`config.mk`:
```
export PLATFORM = asap7
export DESIGN_NAME = ipv_expander
export DESIGN_NICKNAME = d
export VERILOG_FILES = /design/src/rtl/ipv_pkg.sv /design/src/rtl/ipv_thermo_decode.sv /design/src/rtl/ipv_expander.sv
export SDC_FILE = /design/constraint.sdc
export NUM_CORES = 1
export LEC_CHECK = 0
export BUFFER_PORTS_ARGS = -buffer_cell BUFx2_ASAP7_75t_R
export CAP_MARGIN = 20
export CELL_PAD_IN_SITES_DETAIL_PLACEMENT = 2
export CELL_PAD_IN_SITES_GLOBAL_PLACEMENT = 2
export CORE_MARGIN = 1.2
export CORE_UTILIZATION = 39
export CORNER = WC
export CTS_CLUSTER_DIAMETER = 10
export CTS_CLUSTER_SIZE = 24
export DETAILED_ROUTE_END_ITERATION = 8
export GPL_TIMING_DRIVEN = 0
export PLACE_DENSITY_LB_ADDON = 0.1
export REMOVE_ABC_BUFFERS = 1
export SLEW_MARGIN = 0
export SYNTH_ARGS = -nofsm -noshare
export SYNTH_HDL_FRONTEND = slang
export SYNTH_SLANG_ARGS = --single-unit
```
`constraint.sdc`:
```
# times in ps, capacitances in fF
create_clock -name clk -period 680 [get_ports clk]
set_input_delay 68 -clock clk [delete_from_list [all_inputs] [get_ports clk]]
set_output_delay 68 -clock clk [all_outputs]
set_load 3 [all_outputs]
```
`src/rtl/ipv_pkg.sv`:
```
// Shared types and helpers for the IPV serial link (expander side).
package ipv_pkg;

  localparam int K_MAX = 8;
  localparam int CNT_W = 4;

  typedef enum logic {IDLE, SHIFT} state_e;

  // Frame bookkeeping: only the popcount travels, the raw vector is not kept.
  typedef struct packed {
    logic [CNT_W-1:0] ones;
  } frame_t;

  // vec holds a k-bit code in its low bits; legal iff it equals k MSB-aligned
  // ones of length 'ones' followed by zeros.
  function automatic logic thermo_ok(input logic [K_MAX-1:0] vec,
                                     input logic [CNT_W-1:0] ones,
                                     input int unsigned k);
    logic [K_MAX-1:0] msb_al, ref_code, mask;
    msb_al   = vec << (K_MAX - k);
    ref_code = ~({K_MAX{1'b1}} >> ones);
    mask     = ~({K_MAX{1'b1}} >> k);
    return ((msb_al ^ ref_code) & mask) == '0;
  endfunction

endpackage

```
`src/rtl/ipv_thermo_decode.sv`:
```
// Combinational thermometer decode: popcount plus legality of the code.
module ipv_thermo_decode
  import ipv_pkg::*;
#(
  parameter int K = 4
) (
  input  logic [K-1:0]     vov,
  output logic [CNT_W-1:0] ones,
  output logic             legal
);

  logic [K_MAX-1:0] vec_ext;

  always_comb begin
    ones = '0;
    for (int i = 0; i < K; i++)
      ones = ones + {{(CNT_W-1){1'b0}}, vov[i]};
  end

  always_comb begin
    vec_ext        = '0;
    vec_ext[K-1:0] = vov;
  end

  assign legal = thermo_ok(vec_ext, ones, K);

endmodule

```
`src/rtl/ipv_expander.sv`:
```
// Thermometer vector -> serial IPV bits (ones first), with a one-entry
// pending buffer so back-to-back vectors stream without bubbles.
module ipv_expander
  import ipv_pkg::*;
#(
  parameter int K = 4
) (
  input  logic         clk,
  input  logic         rst_n,
  input  logic [K-1:0] vov_in,
  input  logic         vov_valid,
  output logic         vov_ready,
  output logic         ipv_out,
  output logic         ipv_valid,
  input  logic         ipv_ready,
  output logic         ipv_last,
  output logic         code_err
);

  localparam logic [CNT_W-1:0] LAST = CNT_W'(K-1);

  logic [CNT_W-1:0] dec_ones;
  logic             dec_legal;

  ipv_thermo_decode #(.K(K)) u_dec (
    .vov   (vov_in),
    .ones  (dec_ones),
    .legal (dec_legal)
  );

  state_e           state, state_n;
  logic [CNT_W-1:0] cnt, cnt_n;
  frame_t           act_q, act_n, pend_q, pend_n;
  logic             pend_full, pend_full_n;
  logic             acc, hs;

  assign vov_ready = !pend_full;
  assign acc       = vov_valid && vov_ready;
  assign hs        = ipv_valid && ipv_ready;

  always_comb begin
    state_n     = state;
    cnt_n       = cnt;
    act_n       = act_q;
    pend_n      = pend_q;
    pend_full_n = pend_full;
    unique case (state)
      IDLE: begin
        if (acc) begin
          state_n    = SHIFT;
          cnt_n      = '0;
          act_n.ones = dec_ones;
        end
      end
      SHIFT: begin
        if (hs && cnt == LAST) begin
          cnt_n = '0;
          // pending always wins; when it is full no new vector can be accepted
          if (pend_full) begin
            act_n       = pend_q;
            pend_full_n = 1'b0;
          end else if (acc) begin
            act_n.ones = dec_ones;
          end else begin
            state_n = IDLE;
          end
        end else begin
          if (hs) cnt_n = cnt + CNT_W'(1);
          if (acc) begin
            pend_full_n = 1'b1;
            pend_n.ones = dec_ones;
          end
        end
      end
      default: state_n = IDLE;
    endcase
  end

  always_ff @(posedge clk or negedge rst_n) begin
    if (!rst_n) begin
      state     <= IDLE;
      cnt       <= '0;
      act_q     <= '0;
      pend_q    <= '0;
      pend_full <= 1'b0;
      ipv_out   <= 1'b0;
      ipv_valid <= 1'b0;
      ipv_last  <= 1'b0;
      code_err  <= 1'b0;
    end else begin
      state     <= state_n;
      cnt       <= cnt_n;
      act_q     <= act_n;
      pend_q    <= pend_n;
      pend_full <= pend_full_n;
      // outputs are registered copies of the next beat
      ipv_valid <= (state_n == SHIFT);
      ipv_out   <= (state_n == SHIFT) && (cnt_n < act_n.ones);
      ipv_last  <= (state_n == SHIFT) && (cnt_n == LAST);
      code_err  <= acc && !dec_legal;
    end
  end

endmodule

```
# After elaboration in Yosys (flattened, before gate mapping)

Index checks and enable logic that the tools add are counted.

Flip-flop bits (word level): 17
Bits of input ports: 8
Output and inout port bits: 5
Word-level logic and storage cells: 46

$add $sub $neg: 4
Magnitude comparators: 1
Equality and inequality tests: 2
Shifts and indexed selects: 1
Multiplexer cells: 14
Bitwise logic cells: 4
Reductions and logical operators: 12

Operators with widths:

| cell                | number |
|---|---|
| $mux 4              | 6 |
| $pmux 4 s2          | 2 |
| $add 4x1->4         | 2 |
| $eq 4x2->1 const B  | 2 |
| $logic_not 8->1     | 1 |
| $not 8->8           | 1 |
| $shr 8x4->8 const A | 1 |
| $xor 8x8->8         | 1 |
| $logic_and 1x1->1   | 6 |
| $mux 1              | 5 |
| $add 4x1->4 const B | 1 |
| $lt 4x4->1          | 1 |
| $reduce_and 3->1    | 1 |
| $add 1x1->2         | 1 |
| $logic_not 1->1     | 2 |
| $not 1->1           | 2 |
| $pmux 1 s2          | 1 |
| $reduce_and 2->1    | 1 |
| $reduce_bool 2->1   | 1 |

# Logic depth before layout (Yosys ltp)

Gate-level depths: netlist of run 1.

Depth after elaboration: 9
Gate-level depth with buffers: 8
Mapped depth without buffers: 7

# By module

A second synthesis of run 1 with hierarchy kept.

Cell total of the unflattened synthesis: 126
Area, all modules: 17.029 sq um

By module, submodules not included:

| module            | times used | cells an instance | area each (sq um) | seq. area each (sq um) |
|---|---|---|---|---|
| ipv_expander      | 1          | 114               | 15.746            | 6.444 |
| ipv_thermo_decode | 1          | 12                | 1.283             | 0.000 |

# Worst setup path after synthesis of run 1

No wires, ideal clock.

Path kind: input to register
Start: input port vov_in[0]
End: register ipv_out
Arrival time: 504.2 ps
Required time: 669.4 ps
Path slack: 165.2 ps
Stages: 8
Path buffers: 1
Path through: FAx1 -> INVx1 -> AND5x1 -> OA211x2 -> OR4x1 -> MAJx2 -> OA211x2 -> BUFx6f

Word-level cells in the longest chain between the ends: 9

Ends and longest elaborated chain:

| item                       | RTL line                               | source |
|---|---|---|
| from (decl)                | ipv_expander.sv:10                     | `input logic [K-1:0] vov_in,` |
| $add 1x1->2 *              | ipv_thermo_decode.sv:17                | `ones = ones + {{(CNT_W-1){1'b0}}, vov[i]};` |
| $add 4x1->4 * (2 in a row) | ipv_thermo_decode.sv:17                |  |
| $mux 4 *                   | ipv_expander.sv:49, ipv_expander.sv:62 |  |
| $mux 4                     | ipv_expander.sv:59                     | `if (pend_full) begin` |
| $mux 4                     | ipv_expander.sv:56                     | `if (hs && cnt == LAST) begin` |
| $pmux 4 s2 *               | ipv_expander.sv:47                     | `unique case (state)` |
| $lt 4x4->1 *               | ipv_expander.sv:98                     | `ipv_out <= (state_n == SHIFT) && (cnt_n < act_n.ones);` |
| $logic_and 1x1->1 *        | ipv_expander.sv:98                     |  |
| to (signal assigned)       | ipv_expander.sv:98                     |  |
| to (decl)                  | ipv_expander.sv:13                     | `output logic ipv_out,` |

Every way passes the cells marked *; elsewhere a longest branch is shown, timed or not.
A chain may end at the register's enable or synchronous reset.

# Worst setup path after layout of run 1

Start: register state
End: register ipv_out

Word-level cells in the longest chain between the ends: 6
Elaborated cells between the ends (all ways): 12
Classes of those cells: order compare: 1; mux: 7; bitwise: 1; reduce/logical: 3

Ends and longest elaborated chain:

| item                                        | RTL line           | source |
|---|---|---|
| from (decl)                                 | ipv_expander.sv:31 | `state_e state, state_n;` |
| from (signal assigned)                      | ipv_expander.sv:91 | `state <= state_n;` |
| $logic_and 1x1->1                           | -                  |  |
| $mux 4 or $logic_and 1x1->1 (tied branches) | -                  |  |
| $mux 4                                      | -                  |  |
| $pmux 4 s2                                  | ipv_expander.sv:47 |  |
| $lt 4x4->1                                  | ipv_expander.sv:98 |  |
| $logic_and 1x1->1 *                         | ipv_expander.sv:98 |  |

Marks and branches as above.

==> impl_metrics.json, run 1 <==
{
  "status": "finished clean",
  "whs_ps": 4.73,
  "swShare_pct": 42.9,
  "synthSimpleGateAreaFrac_pct": 24.6,
  "max_slew_margin_pct": 35.2,
  "diodes": 0,
  "die_h_um": 9.10,
  "dieArea_um2": 82.7,
  "synth_comb_area_leader": "compound AO/OA/AOI/OAI gates",
  "wl_per_cell_um": 1.98,
  "cts_hold_buffers": 0,
  "combinationalPowerShare_pct": 56.0,
  "drv_cap": 0,
  "ctsResizeCount": 0,
  "ios": 13,
  "grt_setup_unrepaired": "no",
  "drive_gt1_share_pct": 28.3,
  "path_class": "reg2reg",
  "cts_sinks": 16,
  "worst_slew_pin_slew_ps": 207,
  "firstDrtPassIters": 2,
  "clk_pin_slew_ps": 47,
  "gp_congestion": 0.497,
  "clkLatencyLatePin_ps": 66,
  "r2r_setup_slack_ps": 123,
  "clockBufferDepth": 2,
  "ys_seq_elements": 16,
  "syn_to_final_growth_pct": 15.3,
  "coreArea_um2": 43.0,
  "fin_skew_ps": 6.28,
  "grt_pass1_wl_um": 639,
  "start_util_pct": 40.6,
  "timing.final.max_slew_violations": 0,
  "htreeDepth": 1,
  "reg2reg_from": "state$_DFF_PN0_",
  "grt_usage_pct": 6.35,
  "fin_nets": 162,
  "hold_viol_final": 0,
  "rows": 24,
  "synth-xor-area-share_pct": 2.75,
  "ys_types": 35,
  "finalSetupViolCount": 0,
  "ant_nets": 0,
  "cts_root_buf": "BUFx2",
  "start_kind": "flop",
  "postCtsSetupRepairBufs": 0,
  "min_period_ps": 557,
  "leakage_uw": 0.174,
  "clock.fmax_ghz": 1.80,
  "grt_pass1_vias": 1273,
  "synthAdderAreaFrac_pct": 2.67,
  "cts_tree": "built",
  "grt_max_degree": 17,
  "dpl.hpwl_um": 302,
  "worstPathMaxFanout": 15,
  "synth_compound_area_share_pct": 26.0,
  "yosys_warnings": 1,
  "pwr-share-seq_pct": 34.6,
  "vias": 1287,
  "ys_seq_area_share_pct": 34.7,
  "worst_ep_required_time_ps": 747,
  "r2r-end": "ipv_out$_DFF_PN0_",
  "die_w_um": 9.10,
  "syn_area_um2": 17.5,
  "critPathArrivalTime_ps": 624,
  "fin_tns_setup_ps": 0,
  "r2r.worst_path.cells": 6,
  "cp-end-kind": "flop",
  "power_switching_uw": 66.2,
  "cts_buffers": 3,
  "io_buffer_count": 12,
  "clock_power_share_pct": 9.4,
  "wirelength_um": 395,
  "intPower_uw": 88.1,
  "syn-instance-count": 128,
  "power_density_nw_per_um2": 7670,
  "syn_area_per_cell_um2": 0.137,
  "first_iter_violations": 25,
  "fin_crit_sh_pct": 81.9,
  "ir_worst_vdd_uv": 1220,
  "final_cells": 200,
  "post-place-cells": 196,
  "drcViolationCount": 0,
  "vias_per_cell": 6.44,
  "grt_overflow": 0,
  "hp-class": "in2async"
}
-- cells by family (layout without fill, tap and decap cells) --
| kind of cell | Yosys count | after routing |
|---|---|---|
| AND/OR/NAND/NOR | 43 | 43 |
| flip-flops | 16 | 16 |
| other | 1 | 16 |
| buffers and inverters | 27 | 36 |
| AO/OA/AOI/OAI | 35 | 35 |
| XOR/XNOR | 3 | 3 |
| adder cells (fa/ha/maj) | 3 | 3 |
-- cells in the mapped netlist --
cell type    number  area (um2)
NOR2x1            3       0.262
AND2x2            4       0.350
OR3x1             6       0.525
XOR2x2            1       0.160
FAx1              1       0.204
AND5x1            4       0.467
OAI22x1           1       0.146
MAJx2             2       0.262
OR5x1             2       0.233
AO31x2            3       0.700
BUFx4f            1       0.117
BUFx3             2       0.175
OA21x2            5       0.510
INVx1            19       0.831
OA31x2            1       0.219
OA211x2           2       0.233
AOI21x1           2       0.233
NOR2x2            1       0.146
INVx4             1      0.0875
AND5x2            1       0.292
OR4x1             5       0.510
OR2x2             2       0.175
TIEHIx1           1      0.0437
AND4x1            2       0.204
BUFx2             3       0.219
NAND2x1           7       0.612
AND3x1            6       0.525
DFFASRHQNx1      16        6.07
AOI211x1          1       0.175
BUFx6f            1       0.146
AO21x1            8       0.700
OAI21x1           9        1.05
XNOR2x2           2       0.321
AO32x1            1       0.117
AO211x2           2       0.467
-- per-layer routing --
| metal | wire length, um | GRT usage [%] | part of all wire, % |
|---|---|---|---|
| M2 | 159 | 13.7 | 40 |
| M6 | 0 | 0 | 0 |
| M4 | 17 | 1.49 | 4.3 |
| M5 | 12 | 1.66 | 3.0 |
| M7 | 0 | 0 | 0 |
| M3 | 205 | 13.6 | 52 |
-- stage by stage --
stage               power (uW)  setup WS (ps)  utilization [%]  instance area, um2
floorplan                  124            171                -                17.5
global placement           139            125             45.9                19.8
detailed placement         141            117             45.9                19.8
CTS                        155            124             46.8                20.1
global route               162            104             46.8                20.1
finish                     155            123             46.8                20.1
-- cells in the final DEF, fill, tap and decap left out, types with 3 or more instances in the layout --
master	n
NOR2x1	3
AO31x2	3
DFFASRHQNx1	16
OA21x2	5
TIEHIx1	16
OR3x1	6
INVx1	19
AO21x1	8
AND3x1	6
NAND2x1	7
BUFx2	15
OR4x1	5
OAI21x1	9
AND2x2	4
AND5x1	4
-- worst max path at each step --
stage | startpoint | end | slack [ps] | depth (start not counted)
floorplan | state$_DFF_PN0_ | ipv_out$_DFF_PN0_ | 171 | 6
CTS | state$_DFF_PN0_ | ipv_out$_DFF_PN0_ | 124 | 6
finish | state$_DFF_PN0_ | ipv_out$_DFF_PN0_ | 123 | 6
detailed placement | vov_in[1] | ipv_out$_DFF_PN0_ | 117 | 8
global placement | vov_in[1] | ipv_out$_DFF_PN0_ | 125 | 8
global route | state$_DFF_PN0_ | ipv_out$_DFF_PN0_ | 104 | 6
-- cell type report --
class | count | area (um2)
multi-input cells | 84 | 9.80
well taps | 48 | 1.40
fillers | 290 | 22.9
flip-flops and latches | 16 | 6.07
tie cells | 16 | 0.700
clock buffers | 4 | 0.394
inverters | 20 | 0.919
repair buffers | 12 | 0.875
-- state kept, by name, summed over array words and instances, names as in the netlist --
name,flops
code_err,1
cnt,4
act_q,4
ipv_last,1
ipv_out,1
state,1
pend_q,3
pend_full,1
-- worst max-delay path, cell delays in order, from the launching register on --
cell and delay [ps]:
DFFASRHQNx1 180, NOR2x2 62, AND5x2 75, OA211x2 75
OR4x1 64, MAJx2 43, OA211x2 55
-- power groups by stage --
stage                     logic (uW)  registers (uW)  clock network, uW
final                           86.5            53.5               14.6
after global routing            91.8            54.8               15.7
after CTS                       86.8            53.5               14.9
after detailed placement        86.5            54.0                  0
after global placement          85.1            53.6                  0
after floorplan                 72.8            51.7                  0
Power figures use the tool's default switching activity.
==> run 2: changes to the inputs <==
- ABC_AREA: default -> 1
- clock period: 680 -> 550 ps (I/O delays scaled with it)
==> run 2 against run 1 <==
Compared with the run above:
- clock skew is 1.5 ps lower
- power down 2.9%
- critical endpoint unchanged
- highest routed layer unchanged
- first-iteration DRC count shrank 96%
- register-to-register slack got worse by 83 ps
==> impl_metrics.json, run 2 <==
{
  "die_w_um": 9.12,
  "wl_m4_um": 13,
  "yosysTopAreaCell": "DFFASRHQNx1",
  "drive_gt1_share_pct": 25.3,
  "fin_tns_setup_ps": 0,
  "grt_overflow": 0,
  "htreeDepth": 1,
  "hp-class": "in2async",
  "dieArea_um2": 83.1,
  "synth-main-ff-cell": "DFFASRHQNx1",
  "ant_nets": 0,
  "syn-instance-count": 133,
  "synth.area.top_cells": "DFFASRHQNx1, OAI21x1, NOR2x1",
  "cts_buffers": 3,
  "cpPeakStageDelay_ps": 179,
  "dpl.hpwl_um": 311,
  "yosys_warnings": 1,
  "final_common_cell": "INVx1",
  "wirelength_um": 360,
  "power_density_nw_per_um2": 7330,
  "postCtsSetupRepairBufs": 0,
  "r2r-end": "ipv_out$_DFF_PN0_",
  "syn_area_um2": 17.6,
  "cts_root_buf": "BUFx2",
  "drv_cap": 0,
  "rows": 24,
  "clock.fmax_ghz": 1.96,
  "async_flop_share_pct": 100,
  "die_h_um": 9.12,
  "yosysTopAreaCellShare_pct": 34.5,
  "first_iter_violations": 1,
  "ios": 13,
  "dr_wl_m3_um": 197,
  "slowest_stage": "DFFASRHQNx1",
  "crit_buf_inv": 0,
  "start_util_pct": 40.9,
  "finalSetupViolCount": 0,
  "ctsResizeCount": 0,
  "cts_sinks": 16,
  "yosysMostFrequentCell": "INVx1",
  "syn_to_final_growth_pct": 16.4,
  "total_power_uw": 150,
  "wl_m2_um": 138,
  "gp_congestion": 0.494,
  "fin_crit_sh_pct": 92.6,
  "ys_types": 29,
  "critPathTopFamily": "flip-flops",
  "r2r_setup_slack_ps": 41,
  "max_slew_margin_pct": 35.7,
  "fin_nets": 173,
  "hold_viol_final": 0,
  "clockBufferDepth": 2,
  "grt_pass1_vias": 1219,
  "ir_worst_vdd_uv": 1050,
  "critPathArrivalTime_ps": 553,
  "cts_tree": "built",
  "vias": 1150,
  "firstDrtPassIters": 2,
  "grt_setup_unrepaired": "no",
  "diodes": 0,
  "io_buffer_count": 12,
  "fin_skew_ps": 4.83,
  "ys_seq_elements": 16,
  "coreArea_um2": 43.0,
  "status": "finished clean",
  "min_period_ps": 509,
  "worst_slew_pin_slew_ps": 206,
  "path_cells": "NOR2x2 > NAND3x2 > OAI21x1 > OAI21x1 > NOR2x2 > XOR2x2 > NOR2x1 > AOI21x1",
  "r2r.worst_path.cells": 8,
  "ys_seq_area_share_pct": 34.5,
  "cp-end-kind": "flop",
  "path_class": "reg2reg",
  "syn_area_per_cell_um2": 0.132,
  "biggestRegsByFlops": "act_q: 4 flops, cnt: 4 flops, pend_q: 3 flops",
  "reg2reg_from": "state$_DFF_PN0_",
  "drcViolationCount": 0,
  "clk_pin_slew_ps": 45,
  "worstPathMaxFanout": 8,
  "wl_per_cell_um": 1.71,
  "synth_top_cells_by_count": "INVx1, NOR2x1, DFFASRHQNx1, NAND2x1, OAI21x1",
  "fillCellCount": 316,
  "clkLatencyLatePin_ps": 65,
  "vias_per_cell": 5.48,
  "final_cell_mix": "INVx1, NOR2x1",
  "grt_pass1_wl_um": 590,
  "start_kind": "flop",
  "leakage_uw": 0.180,
  "worst_ep_required_time_ps": 593,
  "timing.final.max_slew_violations": 0,
  "grt_usage_pct": 5.98,
  "grt_max_degree": 17
}
-- run 2: logic make-up (layout without fill, tap and decap cells) --
kind of cell	Yosys count	after routing	share of synthesized area, %
simple gates	54	54	32.9
compound gates	30	30	19.3
buf+inv	28	42	9.20
flops	16	16	34.5
xor+xnor	3	3	2.73
fa+ha+maj	1	1	1.16
other cells	1	16	0.249
-- run 2: power breakdown --
| group | switching (uW) | internal (uW) |
|---|---|---|
| clock network | 8.75 | 4.42 |
| logic | 53.4 | 34.1 |
| registers | 10.6 | 38.6 |
| total | 72.8 | 77.1 |
-- run 2: how the worst max path moves through the flow --
| stage | startpoint | to | slack, ps | cells after the start |
|---|---|---|---|---|
| 2_1_floorplan | state$_DFF_PN0_ | ipv_out$_DFF_PN0_ | 83 | 8 |
| 3_3_place_gp | state$_DFF_PN0_ | ipv_out$_DFF_PN0_ | 47 | 8 |
| 3_5_place_dp | state$_DFF_PN0_ | ipv_out$_DFF_PN0_ | 39 | 8 |
| 4_1_cts | state$_DFF_PN0_ | ipv_out$_DFF_PN0_ | 37 | 8 |
| 5_1_grt | state$_DFF_PN0_ | ipv_out$_DFF_PN0_ | 19 | 8 |
| 6_report | state$_DFF_PN0_ | ipv_out$_DFF_PN0_ | 41 | 8 |
-- run 2: layer usage --
metal	global-route usage, %	vias up	share of wire, %
M4	1.22	13	3.6
M6	0	0	0
M3	13.5	33	55
M2	11.9	654	38
M1	-	450	-
M5	2.02	0	3.1
M7	0	-	0
-- run 2: timing repair --
| action | in CTS | in global routing |
|---|---|---|
| setup endpoints to repair | 0 | 0 |
| endpoints found under the hold margin | 16 | 0 |
| hold buffers | 1 | 0 |
-- run 2: layout make-up --
class	count	area (um2)	share of cell area, %
Clock buffer	3	0.219	1.07
Tap cell	48	1.40	6.83
Multi-Input combinational cell	88	9.87	48.2
Inverter	26	1.28	6.26
Timing Repair Buffer	13	0.948	4.63
Tie cell	16	0.700	3.42
Sequential cell	16	6.07	29.6
-- run 2: metrics by stage --
stage | instance area, um2 | std cells | utilization (%) | hold slack (ps) | setup WS, ps
6_report | 20.5 | 210 | 47.6 | 17.6 | 40.6
3_3_place_gp | 20.2 | 206 | 46.9 | 78.3 | 46.7
3_5_place_dp | 20.2 | 206 | 46.9 | 78.6 | 38.7
2_1_floorplan | 17.9 | 146 | - | 26.8 | 83.1
5_1_grt | 20.5 | 210 | 47.6 | 17.6 | 18.7
4_1_cts | 20.5 | 210 | 47.6 | 17.9 | 36.9
==> run 3: changes to the inputs <==
- CORE_ASPECT_RATIO: default -> 0.7
==> run 3 against run 2 <==
Compared with the run above:
- fmax decreased by 1.6%
- cell area decreased by 0.28%
- die area increased by 0.62%
- clock-buffer cell count increased by 1
- utilization increased by 0.058 points
- final cell count decreased by 3.3%
- worst hold slack got worse by 3.1 ps
- first-iteration DRC count increased to 10 times the previous value
- clock power increased by 39%
- routed wire length decreased by 3.6%
- non-clock buffer count unchanged
- critical path type unchanged
- largest cell class unchanged
==> impl_metrics.json, run 3 (synthesis results as in run 2) <==
{
  "leakage_uw": 0.184,
  "fin_tns_setup_ps": 0,
  "max_slew_margin_pct": 34.6,
  "status": "finished clean",
  "biggestRegsByFlops": "act_q: 4 flops, cnt: 4 flops, pend_q: 3 flops",
  "finalSetupViolCount": 0,
  "die_h_um": 8.02,
  "cts_tree": "built",
  "cp-endpoint": "ipv_out$_DFF_PN0_",
  "hold_viol_final": 0,
  "clock.fmax_ghz": 1.93,
  "cpPeakStageDelay_ps": 181,
  "coreArea_um2": 42.9,
  "min_period_ps": 518,
  "slowest_stage": "DFFASRHQNx1",
  "postCtsSetupRepairBufs": 0,
  "firstDrtPassIters": 2,
  "whs_ps": 14.5,
  "syn_to_final_growth_pct": 16.1,
  "fin_skew_ps": 4.99,
  "clkLatencyLatePin_ps": 66,
  "cp_common_cell": "NAND2x1",
  "cts_buffers": 3,
  "htreeDepth": 1,
  "cts_root_buf": "BUFx2",
  "grt_usage_pct": 5.46,
  "power_switching_uw": 72.9,
  "swShare_pct": 47.1,
  "dieArea_um2": 83.6,
  "start_util_pct": 41.1,
  "worst_ep_required_time_ps": 595,
  "r2r-end": "ipv_out$_DFF_PN0_",
  "path_class": "reg2reg",
  "r2r.worst_path.cells": 10,
  "timing.final.max_slew_violations": 0,
  "worstPathMaxFanout": 8,
  "fillCellCount": 311,
  "ant_nets": 0,
  "clk_pin_slew_ps": 47,
  "wl_per_cell_um": 1.71,
  "grt_pass1_wl_um": 579,
  "critPathArrivalTime_ps": 562,
  "regArea_um2": 6.07,
  "io_buffer_count": 12,
  "r2r_setup_slack_ps": 32,
  "combinationalPowerShare_pct": 56.5,
  "vias": 1137,
  "cts_sinks": 16,
  "clock_power_share_pct": 11.8,
  "start_kind": "flop",
  "reg2reg_from": "state$_DFF_PN0_",
  "first_iter_violations": 10,
  "grt_max_degree": 17,
  "cp-end-kind": "flop",
  "die_w_um": 10.4,
  "final_common_cell": "INVx1",
  "drv_cap": 0,
  "final_cell_mix": "INVx1, NOR2x1",
  "multi_input_area_um2": 9.87,
  "gp_congestion": 0.527,
  "path_cells": "INVx6 > NAND2x2 > NOR3x2 > NAND2x1 > OAI21x1 > OAI21x1 > NAND2x1 > NAND2x1 > NOR2x1 > AOI21x1",
  "hp-class": "in2async",
  "intPower_uw": 81.9,
  "vias_per_cell": 5.60,
  "fin_crit_sh_pct": 94.1,
  "post-place-cells": 198,
  "worstSetupStartpoint": "state$_DFF_PN0_",
  "fin_nets": 173,
  "grt_pass1_vias": 1167,
  "pwr-share-seq_pct": 31.7,
  "dpl.hpwl_um": 288,
  "ir_worst_vdd_uv": 1880,
  "rows": 20,
  "power_density_nw_per_um2": 7590,
  "diodes": 0,
  "clockBufferDepth": 2,
  "final_cells": 203,
  "wirelength_um": 347,
  "drcViolationCount": 0,
  "grt_setup_unrepaired": "no",
  "drive_gt1_share_pct": 25.8,
  "grt_overflow": 0,
  "worst_slew_pin_slew_ps": 209,
  "ios": 13
}
==> run 3: area by class of cell <==
type	count	area share, %
Tie cell	16	3.43
Inverter	26	6.28
Sequential cell	16	29.7
Clock buffer	4	1.93
Multi-Input combinational cell	88	48.3
Tap cell	40	5.71
Timing Repair Buffer	13	4.64
==> run 3: how the worst min path moves through the flow <==
stage                            endpoint  depth (start not counted)
floorplan              act_q[0]$_DFF_PN0_                          0
global placement       act_q[3]$_DFF_PN0_                          1
detailed placement     act_q[3]$_DFF_PN0_                          1
CTS                    act_q[3]$_DFF_PN0_                          2
global route        pend_full$_DFFE_PN0P_                          2
finish                 code_err$_DFF_PN0_                          2
==> run 3: power by group through the flow <==
stage | clock network (uW) | registers, uW | logic [uW]
6_report | 18.3 | 49.1 | 87.6
5_1_grt | 19.9 | 50.0 | 93.2
4_1_cts | 18.7 | 49.3 | 88.7
3_5_place_dp | 0 | 50.0 | 88.2
3_3_place_gp | 0 | 49.7 | 86.6
2_1_floorplan | 0 | 49.5 | 74.8
==> run 3: repair_timing <==
item,in CTS,in global routing
hold buffers,1,0
endpoints found under the hold margin,16,0
gates resized for setup,0,0
==> run 3: layer usage <==
layer / vias up / GRT usage (%) / wire length, um
M5: 0 / 1.49 / 11
M1: 451 / - / -
M6: 0 / 0 / 0
M4: 8 / 2.00 / 17
M7: - / 0 / 0
M2: 640 / 13.1 / 155
M3: 38 / 10.1 / 162
==> run 3: stage by stage <==
step                power (uW)  area [um2]  setup slack (ps)  utilization, %
CTS                        157        20.4              30.1            47.7
global placement           136        20.0              39.1            46.6
global route               163        20.4              7.35            47.7
finish                     155        20.4              32.5            47.7
floorplan                  124        17.9              83.1               -
detailed placement         138        20.0              32.5            46.6
==> run 3: critical path: cells and delay by family, from the launching register on <==
kind	cells	cell delay, ps
buffers and inverters	1	34
AO/OA/AOI/OAI	3	85
flip-flops	1	181
AND/OR/NAND/NOR	6	191
